<file path="config.mk">
export PLATFORM = ihp-sg13g2
export DESIGN_NAME = pipe_hazard_ctrl_flat
export DESIGN_NICKNAME = d
export VERILOG_FILES = /design/src/rtl/pipe_hazard_ctrl_pkg.sv /design/src/rtl/pipe_hazard_ctrl_if.sv /design/src/rtl/pipe_hazard_ctrl_load_use_detect.sv /design/src/rtl/pipe_hazard_ctrl.sv /design/src/flat_wrapper.sv
export SDC_FILE = /design/constraint.sdc
export NUM_CORES = 1
export LEC_CHECK = 0
export BUFFER_PORTS_ARGS = -buffer_cell sg13g2_buf_4
export CAP_MARGIN = 0
export CORE_AREA = 18 18 81 84
export CTS_CLUSTER_SIZE = 5
export DETAILED_ROUTE_END_ITERATION = 10
export DIE_AREA = 0 0 99 102
export PLACE_DENSITY = 0.6
export REMOVE_ABC_BUFFERS = 1
export SLEW_MARGIN = 20
export SYNTH_ARGS = -nofsm -noshare
export SYNTH_HDL_FRONTEND = slang
export SYNTH_SLANG_ARGS = --single-unit
export TNS_END_PERCENT = 5
</file>
<file path="constraint.sdc">
create_clock -name clk -period 2.4 [get_ports clk]
set_input_delay 0.36 -clock clk [delete_from_list [all_inputs] [get_ports clk]]
set_output_delay 0.36 -clock clk [all_outputs]
set_load 0.005 [all_outputs]
</file>
<file path="src/rtl/pipe_hazard_ctrl_pkg.sv">
// Shared types and constants for the pipeline hazard controller.
package pipe_ctrl_pkg;

   localparam int REG_W_DEF = 5;

   typedef enum logic [1:0] {
      RUN      = 2'd0,
      MEM_WAIT = 2'd1,
      HALT     = 2'd2
   } state_e;

   // bit positions in the stage enable/clear vectors
   localparam int STG_IFID  = 0;
   localparam int STG_IDEX  = 1;
   localparam int STG_EXMEM = 2;
   localparam int STG_MEMWB = 3;
   localparam int N_STG     = 4;

endpackage

</file>
<file path="src/rtl/pipe_hazard_ctrl_if.sv">
// Hazard/sequencing bundle between the datapath and the pipeline controller.
interface pipe_hazard_ctrl_if
   import pipe_ctrl_pkg::*;
#(
   parameter int REG_W = REG_W_DEF
);
   logic [REG_W-1:0] id_r1;
   logic [REG_W-1:0] id_r2;
   logic             id_r1_used;
   logic             id_r2_used;
   logic             ex_memtoreg;
   logic             ex_regwrite;
   logic [REG_W-1:0] ex_write_reg;
   logic             ex_redirect;
   logic             mem_busy;
   logic             wb_syscall;
   logic             resume;

   logic             pc_en;
   logic             ifid_en;
   logic             idex_en;
   logic             exmem_en;
   logic             memwb_en;
   logic             ifid_clr;
   logic             idex_clr;
   logic             exmem_clr;
   logic             memwb_clr;
   logic             halted;
   logic             mem_err;
   logic [1:0]       state;

   modport master (
      output id_r1, id_r2, id_r1_used, id_r2_used, ex_memtoreg, ex_regwrite,
             ex_write_reg, ex_redirect, mem_busy, wb_syscall, resume,
      input  pc_en, ifid_en, idex_en, exmem_en, memwb_en,
             ifid_clr, idex_clr, exmem_clr, memwb_clr, halted, mem_err, state
   );

   modport slave (
      input  id_r1, id_r2, id_r1_used, id_r2_used, ex_memtoreg, ex_regwrite,
             ex_write_reg, ex_redirect, mem_busy, wb_syscall, resume,
      output pc_en, ifid_en, idex_en, exmem_en, memwb_en,
             ifid_clr, idex_clr, exmem_clr, memwb_clr, halted, mem_err, state
   );

endinterface

</file>
<file path="src/rtl/pipe_hazard_ctrl_load_use_detect.sv">
// Combinational load-use comparator: a load in EX feeding a source read in ID.
module load_use_detect
   import pipe_ctrl_pkg::*;
#(
   parameter int REG_W = REG_W_DEF
) (
   input  logic [REG_W-1:0] id_r1,
   input  logic [REG_W-1:0] id_r2,
   input  logic             id_r1_used,
   input  logic             id_r2_used,
   input  logic             ex_memtoreg,
   input  logic             ex_regwrite,
   input  logic [REG_W-1:0] ex_write_reg,
   output logic             load_use
);

   logic r1_hit;
   logic r2_hit;

   assign r1_hit   = id_r1_used & (id_r1 == ex_write_reg);
   assign r2_hit   = id_r2_used & (id_r2 == ex_write_reg);
   // $0 is hardwired, so a load targeting it never creates a dependency
   assign load_use = ex_memtoreg & ex_regwrite & (ex_write_reg != '0) & (r1_hit | r2_hit);

endmodule

</file>
<file path="src/rtl/pipe_hazard_ctrl.sv">
// Pipeline sequencing controller: stalls, flushes, memory waits, syscall halt.
// Optional perf counters (cyc/stall/flush) are built when PIPE_PERF_CNT_EN is defined.
//
// state    | meaning
// RUN      | normal issue; load-use bubble and redirect flush handled here
// MEM_WAIT | data memory busy, whole pipe frozen, timeout down-counter running
// HALT     | syscall or memory timeout; resume rising edge exits unless mem_err
module pipe_hazard_ctrl
   import pipe_ctrl_pkg::*;
#(
   parameter int REG_W       = REG_W_DEF,
   parameter int MEM_TIMEOUT = 15,
   parameter int CNT_W       = 32
) (
   input  logic               clk,
   input  logic               rst_n,
   pipe_hazard_ctrl_if.slave  hz
`ifdef PIPE_PERF_CNT_EN
   ,
   output logic [CNT_W-1:0]   cyc_cnt,
   output logic [CNT_W-1:0]   stall_cnt,
   output logic [CNT_W-1:0]   flush_cnt
`endif
);

   // wait timer counts down from MEM_TIMEOUT-1 (loaded on entry) to zero
   localparam logic [7:0] WCNT_LOAD = 8'(MEM_TIMEOUT - 1);

   state_e           state_q, state_d;
   logic [7:0]       wcnt_q, wcnt_d;
   logic             resume_q;
   logic             mem_err_q, mem_err_d;
   logic             load_use;
   logic             resume_rise;
   logic             pc_en_c;
   logic             halted_c;
   logic [N_STG-1:0] stg_en;
   logic [N_STG-1:0] stg_clr;

   load_use_detect #(.REG_W(REG_W)) u_lud (
      .id_r1        (hz.id_r1),
      .id_r2        (hz.id_r2),
      .id_r1_used   (hz.id_r1_used),
      .id_r2_used   (hz.id_r2_used),
      .ex_memtoreg  (hz.ex_memtoreg),
      .ex_regwrite  (hz.ex_regwrite),
      .ex_write_reg (hz.ex_write_reg),
      .load_use     (load_use)
   );

   assign resume_rise = hz.resume & ~resume_q;

   always_ff @(posedge clk or negedge rst_n) begin
      if (!rst_n) begin
         state_q   <= RUN;
         wcnt_q    <= '0;
         resume_q  <= 1'b0;
         mem_err_q <= 1'b0;
      end else begin
         state_q   <= state_d;
         wcnt_q    <= wcnt_d;
         resume_q  <= hz.resume;
         mem_err_q <= mem_err_d;
      end
   end

   always_comb begin
      state_d   = state_q;
      wcnt_d    = wcnt_q;
      mem_err_d = mem_err_q;
      pc_en_c   = 1'b0;
      stg_en    = '0;
      stg_clr   = '0;
      halted_c  = 1'b0;
      case (state_q)
         RUN: begin
            if (hz.mem_busy) begin
               state_d = MEM_WAIT;
               wcnt_d  = WCNT_LOAD;
            end else if (hz.wb_syscall) begin
               state_d = HALT;
            end else if (hz.ex_redirect) begin
               pc_en_c            = 1'b1;
               stg_en             = '1;
               stg_clr[STG_IFID]  = 1'b1;
               stg_clr[STG_IDEX]  = 1'b1;
            end else if (load_use) begin
               stg_en[STG_EXMEM]  = 1'b1;
               stg_en[STG_MEMWB]  = 1'b1;
               stg_clr[STG_IDEX]  = 1'b1;
            end else begin
               pc_en_c = 1'b1;
               stg_en  = '1;
            end
         end
         MEM_WAIT: begin
            if (!hz.mem_busy) begin
               state_d = RUN;
            end else if (wcnt_q == '0) begin
               mem_err_d = 1'b1;
               state_d   = HALT;
            end else begin
               wcnt_d = wcnt_q - 8'd1;
            end
         end
         HALT: begin
            halted_c = 1'b1;
            // one full-advance cycle lets the syscall retire out of WB
            if (resume_rise && !mem_err_q) begin
               state_d = RUN;
               pc_en_c = 1'b1;
               stg_en  = '1;
            end
         end
         default: state_d = RUN;
      endcase
   end

   // reset forces every stage register to clear regardless of state
   assign hz.pc_en     = rst_n & pc_en_c;
   assign hz.ifid_en   = rst_n & stg_en[STG_IFID];
   assign hz.idex_en   = rst_n & stg_en[STG_IDEX];
   assign hz.exmem_en  = rst_n & stg_en[STG_EXMEM];
   assign hz.memwb_en  = rst_n & stg_en[STG_MEMWB];
   assign hz.ifid_clr  = ~rst_n | stg_clr[STG_IFID];
   assign hz.idex_clr  = ~rst_n | stg_clr[STG_IDEX];
   assign hz.exmem_clr = ~rst_n | stg_clr[STG_EXMEM];
   assign hz.memwb_clr = ~rst_n | stg_clr[STG_MEMWB];
   assign hz.halted    = rst_n & halted_c;
   assign hz.mem_err   = mem_err_q;
   assign hz.state     = state_q;

`ifdef PIPE_PERF_CNT_EN
   logic [CNT_W-1:0] cyc_cnt_q, cyc_cnt_d;
   logic [CNT_W-1:0] stall_cnt_q, stall_cnt_d;
   logic [CNT_W-1:0] flush_cnt_q, flush_cnt_d;
   logic             run_free;

   assign run_free = (state_q == RUN) & ~hz.mem_busy & ~hz.wb_syscall;

   always_comb begin
      cyc_cnt_d   = cyc_cnt_q;
      stall_cnt_d = stall_cnt_q;
      flush_cnt_d = flush_cnt_q;
      if (state_q != HALT)
         cyc_cnt_d = cyc_cnt_q + CNT_W'(1);
      if (((state_q == RUN) & hz.mem_busy) | (state_q == MEM_WAIT) |
          (run_free & ~hz.ex_redirect & load_use))
         stall_cnt_d = stall_cnt_q + CNT_W'(1);
      if (run_free & hz.ex_redirect)
         flush_cnt_d = flush_cnt_q + CNT_W'(1);
   end

   always_ff @(posedge clk or negedge rst_n) begin
      if (!rst_n) begin
         cyc_cnt_q   <= '0;
         stall_cnt_q <= '0;
         flush_cnt_q <= '0;
      end else begin
         cyc_cnt_q   <= cyc_cnt_d;
         stall_cnt_q <= stall_cnt_d;
         flush_cnt_q <= flush_cnt_d;
      end
   end

   assign cyc_cnt   = cyc_cnt_q;
   assign stall_cnt = stall_cnt_q;
   assign flush_cnt = flush_cnt_q;
`endif

endmodule

</file>
<file path="src/flat_wrapper.sv">
// flat-port wrapper written by rule: the top's interface ports become plain ports
module pipe_hazard_ctrl_flat import pipe_ctrl_pkg::*;
#(
   parameter int REG_W       = REG_W_DEF,
   parameter int MEM_TIMEOUT = 15,
   parameter int CNT_W       = 32
)
  (clk, rst_n, hz_id_r1, hz_id_r2, hz_id_r1_used, hz_id_r2_used, hz_ex_memtoreg, hz_ex_regwrite, hz_ex_write_reg, hz_ex_redirect, hz_mem_busy, hz_wb_syscall, hz_resume, hz_pc_en, hz_ifid_en, hz_idex_en, hz_exmem_en, hz_memwb_en, hz_ifid_clr, hz_idex_clr, hz_exmem_clr, hz_memwb_clr, hz_halted, hz_mem_err, hz_state);
  pipe_hazard_ctrl_if #(.REG_W(REG_W)) hz_i ();
  input  logic clk;
  input  logic rst_n;
  input wire logic [$bits(hz_i.id_r1)-1:0] hz_id_r1;
  input wire logic [$bits(hz_i.id_r2)-1:0] hz_id_r2;
  input wire logic [$bits(hz_i.id_r1_used)-1:0] hz_id_r1_used;
  input wire logic [$bits(hz_i.id_r2_used)-1:0] hz_id_r2_used;
  input wire logic [$bits(hz_i.ex_memtoreg)-1:0] hz_ex_memtoreg;
  input wire logic [$bits(hz_i.ex_regwrite)-1:0] hz_ex_regwrite;
  input wire logic [$bits(hz_i.ex_write_reg)-1:0] hz_ex_write_reg;
  input wire logic [$bits(hz_i.ex_redirect)-1:0] hz_ex_redirect;
  input wire logic [$bits(hz_i.mem_busy)-1:0] hz_mem_busy;
  input wire logic [$bits(hz_i.wb_syscall)-1:0] hz_wb_syscall;
  input wire logic [$bits(hz_i.resume)-1:0] hz_resume;
  output wire logic [$bits(hz_i.pc_en)-1:0] hz_pc_en;
  output wire logic [$bits(hz_i.ifid_en)-1:0] hz_ifid_en;
  output wire logic [$bits(hz_i.idex_en)-1:0] hz_idex_en;
  output wire logic [$bits(hz_i.exmem_en)-1:0] hz_exmem_en;
  output wire logic [$bits(hz_i.memwb_en)-1:0] hz_memwb_en;
  output wire logic [$bits(hz_i.ifid_clr)-1:0] hz_ifid_clr;
  output wire logic [$bits(hz_i.idex_clr)-1:0] hz_idex_clr;
  output wire logic [$bits(hz_i.exmem_clr)-1:0] hz_exmem_clr;
  output wire logic [$bits(hz_i.memwb_clr)-1:0] hz_memwb_clr;
  output wire logic [$bits(hz_i.halted)-1:0] hz_halted;
  output wire logic [$bits(hz_i.mem_err)-1:0] hz_mem_err;
  output wire logic [$bits(hz_i.state)-1:0] hz_state;
  assign hz_i.id_r1 = hz_id_r1;
  assign hz_i.id_r2 = hz_id_r2;
  assign hz_i.id_r1_used = hz_id_r1_used;
  assign hz_i.id_r2_used = hz_id_r2_used;
  assign hz_i.ex_memtoreg = hz_ex_memtoreg;
  assign hz_i.ex_regwrite = hz_ex_regwrite;
  assign hz_i.ex_write_reg = hz_ex_write_reg;
  assign hz_i.ex_redirect = hz_ex_redirect;
  assign hz_i.mem_busy = hz_mem_busy;
  assign hz_i.wb_syscall = hz_wb_syscall;
  assign hz_i.resume = hz_resume;
  assign hz_pc_en = hz_i.pc_en;
  assign hz_ifid_en = hz_i.ifid_en;
  assign hz_idex_en = hz_i.idex_en;
  assign hz_exmem_en = hz_i.exmem_en;
  assign hz_memwb_en = hz_i.memwb_en;
  assign hz_ifid_clr = hz_i.ifid_clr;
  assign hz_idex_clr = hz_i.idex_clr;
  assign hz_exmem_clr = hz_i.exmem_clr;
  assign hz_memwb_clr = hz_i.memwb_clr;
  assign hz_halted = hz_i.halted;
  assign hz_mem_err = hz_i.mem_err;
  assign hz_state = hz_i.state;
  pipe_hazard_ctrl #(.REG_W(REG_W), .MEM_TIMEOUT(MEM_TIMEOUT), .CNT_W(CNT_W)) u_core (.clk(clk), .rst_n(rst_n), .hz(hz_i));
endmodule
</file>
==> results of run 1 <==
==> critical path, cell delays in order <==
cell and delay (ps):
buf_4 70, xor2_1 100, nor4_1 160, a22oi_1 130, nor4_1 160, nor2_1 100
buf_4 90
==> layout by cell type (no fill, tap or decap) <==
master	instances
nor4_2	1
nand2_1	4
buf_1	1
a21o_2	1
dfrbpq_1	12
nor3_1	4
nor2_1	7
nor4_1	6
inv_4	1
a22oi_1	2
nand3b_1	1
or3_1	1
inv_1	5
buf_2	3
nor2b_1	3
a21o_1	5
o21ai_1	11
and2_1	3
xor2_1	8
xnor2_1	2
buf_4	37
nand3_1	2
a21oi_1	4
or3_2	1
nand2b_1	4
==> sequential cells by signal, indices dropped and copies added (netlist names) <==
register and count:
u_core.resume_q 1, u_core.wcnt_q 8, u_core.hz.state 2, u_core.hz.mem_err 1
==> cells in the mapped netlist (2+ instances only) <==
library cell / number
a21o_1: 5
nand2b_1: 4
a21oi_1: 4
xor2_1: 8
xnor2_1: 2
nor2b_1: 3
dfrbpq_1: 12
o21ai_1: 11
nand2_1: 4
nand3_1: 2
buf_1: 4
inv_1: 5
a22oi_1: 2
nor3_1: 4
and2_1: 3
nor4_1: 6
nor2_1: 7
==> path summary, 6_finish.rpt <==
kind | start | endpoint | slack (ps) | depth (start not counted)
setup / recovery | hz_ex_write_reg[4] | hz_ifid_en | 870 | 7
hold / removal | hz_resume | u_core.resume_q | 270 | 1
setup reg to reg | u_core.hz.state[0] | u_core.wcnt_q[4] | 1100 | 4
hold reg to reg | u_core.wcnt_q[7] | u_core.wcnt_q[7] | 290 | 2
max in group asynchronous | rst_n | u_core.wcnt_q[2] | 1720 | 2
min in group asynchronous | rst_n | u_core.hz.state[1] | 390 | 1
==> per-layer routing <==
| layer | GRT usage, % | share of wire (%) |
|---|---|---|
| Metal4 | 0 | 1.9 |
| Metal2 | 10.9 | 48 |
| Metal5 | 0 | 0 |
| Metal3 | 7.99 | 50 |
==> kinds of logic (layout without fill, tap and decap cells) <==
family	count (synthesis)	after routing	synth area share [%]
buffers and inverters	12	47	6.43
XOR/XNOR	10	10	10.3
AND/OR/NAND/NOR	37	37	24.9
AO/OA/AOI/OAI	23	23	16.7
flip-flops	12	12	41.6
==> power by group <==
part           internal, mW  total, mW  switching [mW]
Clock                0.0250     0.0649          0.0398
Combinational        0.0593      0.101          0.0420
Sequential            0.296      0.315          0.0193
==> final cells by class <==
type / instances / area share, %
multi-input cells: 70 / 38.0
flip-flops and latches: 12 / 30.5
repair buffers: 38 / 28.2
inverters: 6 / 1.97
clock buffers: 3 / 1.41
==> stage by stage <==
stage                     hold WS, ps  util, %  power, mW  instances
after detailed placement          276     47.5      0.422        126
after CTS                         269     48.1      0.484        129
final                             275     48.1      0.482        129
after global routing              254     48.1      0.506        129
after floorplan                   256        -      0.364         88
after global placement            272     47.5      0.420        126
==> results.tsv, run 1 <==
stage	metric	value	unit
final_layout	register area	588	um^2
sta	fin crit period	1530	ps
grt	first-pass GRT wire length	5.03	mm
final_layout	Multi-input gate area	733	um^2
placed_design	RD Place Congestion	0.574	
sta	setup ws final	869	ps
grt	largest net degree at the start of global routing	9	
pwr	peak supply drop	1.41	mV
grt	vias in the first global route	800	
logic_synthesis	Synth area leader	dfrbpq_1	
floorplanning	tapcell count	0	
sta	RSZ-0062 raised after global routing	false	
worst_hold_path	Hold Crit Class	in2reg	
worst_setup_path	CP endpoint kind	output pin	
logic_synthesis	Main synth FF type	dfrbpq_1	
floorplanning	site row count	17	
job	max-cap viol count	0	
placed_design	Post-Place Cell Area	0.00190	mm^2
worst_setup_path	Worst Path Required	2040	ps
worst_setup_path	Setup crit start kind	primary input	
logic_synthesis	Synth warnings	1	
final_layout	Ant. Diodes	0	
logic_synthesis	post-synth cell types	25	
clocking	# clock sinks	12	
logic_synthesis	Synth Register Bits	12	
sta	Fin. Hold Viols	0	
final_layout	fill cell count	248	
logic_synthesis	Post-Syn Area	0.00141	mm^2
sta	fin. max-slew vios	0	
clocking	CTS Buf Count	3	
floorplanning	Die H	102	um
drt	DRT Pass-1 Iters	4	
worst_setup_path	CP max FO	3	
drt	Total Routed Length	3.13	mm
floorplanning	CORE AREA	0.00401	mm^2
sta	max frequency	653	MHz
drt	Iter 0 DRT Violations	68	
sta	max-fanout violation count	0	
clocking	CTS HTree Levels	1	
floorplanning	die area	0.0101	mm^2
drt	Metal3 WL	1.58	mm
floorplanning	Initial Utilization	35.2	%
logic_synthesis	post-synth top area share	41.6	%
floorplanning	die extent in x	99	um
logic_synthesis	Syn Area/Cell	15.0	um^2
clocking	Gates resized, CTS repair	0	
clocking	Root Buffer	buf_2	
sta	Rel. slew slack	88.1	%
drt	mean routed wirelength per cell	24.2	um
logic_synthesis	sequential cell area fraction in the yosys report	41.6	%
logic_synthesis	Synth area leaders	dfrbpq_1 (42%), xor2_1 (8.2%), o21ai_1 (7.1%)	
clocking	Hold Buf Count CTS	0	
grt	overflow left after global routing	0	
floorplanning	# IOs	38	
placed_design	Place WS	872	ps
final_layout	share of cells above drive strength 1	34.1	%
clocking	Clock transition at path regs	70	ps
sta	Tcrit/Tclk final	63.8	%
drt	routed vias	758	
final_layout	post-route cell area	0.00193	mm^2
drt	Via density	5.88	
worst_setup_path	CP arrival	1170	ps
sta	# setup viols final	0	
final_layout	Nets	156	
outcome	status	finished, final reports clean	
placed_design	I/O Buffers	37	
clocking	maximum clock path buffer count	2	
drt	Metal4 WL post-DR	59	um
pwr	Pwr Density	249	mW/mm^2
drt	Metal2 Wirelength	1.49	mm
placed_design	hpwl dp	2.68	mm
clocking	Post-CTS Setup Bufs	0	
worst_setup_path	Crit Path Class	in2out	
logic_synthesis	Syn Inst Count	94	
clocking	Skew-Pair Late Insertion Delay	170	ps
final_layout	Layout area overhead	36.8	%
grt	antenna violations before repair	0	
pwr	static leakage	141	nW
sta	Setup Total Neg Slack	0	ps
sta	Worst-Margin Slew	297	ps
grt	Global Route Usage Sum	4.66	%
drt	DRC viols	0	
clocking	CTS tree	done	
drt	Routed Antenna Nets	0	
sta	Final Skew	1.15	ps
(Power assumes the default switching activity.)
==> run 2: changes to the inputs <==
- clock period: 2.4 -> 1.55 ns (I/O delays scaled with it)
==> run 2 against run 1 <==
  * Die area stayed put
  * Sequential share of layout area is 0.23 points lower
  * Wire length is 0.86% lower
==> results.tsv, run 2 (same netlist as run 1, synthesis figures left out) <==
stage	metric	value	unit	change
final_layout	share of cells above drive strength 1	33.6	%	-0.52 points
worst_setup_path	CP Cell Sequence	nor4_1 > o21ai_1 > nor2_1 > buf_4		
worst_setup_path	Setup crit start kind	flip-flop		
drt	Via density	5.69		-3.1%
pwr	peak supply drop	2.64	mV	+88%
floorplanning	# IOs	38		unchanged
sta	Worst-Margin Slew	245	ps	-52.5 ps
final_layout	Layout Cells excl Fill	131		+1.6%
sta	Rel. slew slack	90.2	%	+2.1 points
pwr	Pwr Density	384	mW/mm^2	+54%
clocking	maximum clock path buffer count	2		unchanged
drt	Iter 0 DRT Violations	57		-16%
sta	max-fanout violation count	0		unchanged
final_layout	Nets	158		+1.3%
clocking	Gates resized, CTS repair	0		unchanged
sta	max frequency	733	MHz	
drt	DR top layer	Metal4		
clocking	Skew-Pair Late Insertion Delay	170	ps	about the same
final_layout	Layout area overhead	37.8	%	
clocking	CTS tree	done		
worst_setup_path	slowest stage delay, CP	270	ps	+110 ps
clocking	Post-CTS Setup Bufs	0		unchanged
final_layout	final core utilization	48.5	%	+0.36 points
drt	DRT Pass-1 Iters	4		unchanged
floorplanning	die area	0.0101	mm^2	unchanged
clocking	Root Buffer	buf_2		
floorplanning	CORE AREA	0.00401	mm^2	unchanged
floorplanning	Die H	102	um	unchanged
final_layout	Largest register FFs	8		unchanged
clocking	Clock transition at path regs	70	ps	about the same
worst_setup_path	CP max FO	8		+5
grt	largest net degree at the start of global routing	9		unchanged
worst_setup_path	CP endpoint kind	output pin		
grt	overflow left after global routing	0		unchanged
drt	mean routed wirelength per cell	23.7	um	-2.4%
sta	fin crit period	1360	ps	
drt	Routed Antenna Nets	0		unchanged
grt	first-pass GRT wire length	5.21	mm	+3.6%
grt	vias in the first global route	827		+3.4%
sta	Setup Total Neg Slack	0	ps	unchanged
drt	DRC viols	0		unchanged
worst_setup_path	crit path buf inv count	1		-1
final_layout	Reg with most FFs	u_core.wcnt_q		
worst_setup_path	cell family with most CP delay	simple AND/OR/NAND/NOR gates		
worst_hold_path	Hold Crit Class	in2reg		
sta	RSZ-0062 raised after global routing	false		
floorplanning	die extent in x	99	um	unchanged
worst_setup_path	slowest library cell on the worst path	nor4_1		
grt	antenna violations before repair	0		unchanged
worst_setup_path	Worst Path Required	1320	ps	-720 ps
drt	Metal4 WL post-DR	47	um	-20%
placed_design	hpwl dp	2.69	mm	+0.52%
floorplanning	tapcell count	0		unchanged
sta	fin. max-slew vios	0		unchanged
final_layout	Ant. Diodes	0		unchanged
placed_design	I/O Buffers	37		unchanged
sta	Final Hold Slack	148	ps	-127 ps
sta	# setup viols final	0		unchanged
clocking	# clock sinks	12		unchanged
outcome	status	finished, final reports clean		
job	max-cap viol count	0		unchanged
clocking	CTS HTree Levels	1		unchanged
final_layout	most common cell after layout, fill and taps aside	buf_4		
sta	Fin. Hold Viols	0		unchanged
placed_design	RD Place Congestion	0.570		-0.73%
grt	Global Route Usage Sum	4.81	%	+0.15 points
pwr	static leakage	142	nW	+1.0%
drt	routed vias	746		-1.6%
floorplanning	site row count	17		unchanged
sta	Final Skew	5.79	ps	+4.64 ps
placed_design	Inst Count DP	128		+1.6%
sta	Tcrit/Tclk final	88.1	%	
floorplanning	Initial Utilization	35.2	%	unchanged
drt	Metal2 Wirelength	1.49	mm	+0.34%
worst_setup_path	Crit Path Class	reg2out		
worst_setup_path	CP arrival	1130	ps	-40 ps
final_layout	most frequent cells in the layout	buf_4 (37), dfrbpq_1 (12), o21ai_1 (11)		
drt	Total Routed Length	3.10	mm	-0.86%
drt	Metal3 WL	1.56	mm	-1.3%
clocking	Hold Buf Count CTS	0		unchanged
clocking	CTS Buf Count	3		unchanged
[run 2: cell types whose count changed in the layout (fill, tap and decap cells not counted), sizes merged]
| cell | delta |
|---|---|
| buf | +2 |
[run 2: worst register-to-register path: stages (launching register included)]
cell and delay, ps:
dfrbpq_1 240, or3_1 250, nor4_2 190, nand3b_1 110
buf_1 150, nor4_1 70, a21o_1 110
[run 2: area by class of cell]
cell class,instances,area [um^2]
Inverter,6,38.1
Timing Repair Buffer,40,559
Multi-Input combinational cell,70,733
Sequential cell,12,588
Clock buffer,3,27.2
Fill cell,236,2060
[run 2: path summary, 6_finish.rpt]
check | from | to | slack [ps] | cells past startpoint
worst max-delay path | u_core.hz.state[0] | hz_ifid_en | 190 | 4
worst min-delay path | hz_resume | u_core.resume_q | 150 | 1
worst max register to register | u_core.wcnt_q[0] | u_core.wcnt_q[4] | 330 | 6
worst min register to register | u_core.wcnt_q[7] | u_core.wcnt_q[7] | 290 | 2
max in group asynchronous | rst_n | u_core.wcnt_q[2] | 1000 | 2
min in group asynchronous | rst_n | u_core.hz.state[1] | 270 | 1
[run 2: layer usage]
metal	GRT usage, %	vias to the layer above
Metal5	0	-
Metal4	0	0
Metal3	8.51	14
Metal2	10.9	327
Metal1	-	405
[run 2: per-stage QoR]
| step | worst slack, ps | total power [mW] | cell area [um^2] |
|---|---|---|---|
| finish | 185 | 0.746 | 1950 |
| CTS | 158 | 0.752 | 1950 |
| global route | 34.2 | 0.789 | 1950 |
| floorplan | 506 | 0.564 | 1360 |
| global placement | 291 | 0.652 | 1920 |
| detailed placement | 272 | 0.655 | 1920 |
[run 2: report_power, final]
| group | internal, mW | total (mW) | switching (mW) |
|---|---|---|---|
| combinational | 0.0933 | 0.159 | 0.0660 |
| clock | 0.0387 | 0.0983 | 0.0595 |
| sequential | 0.459 | 0.489 | 0.0300 |
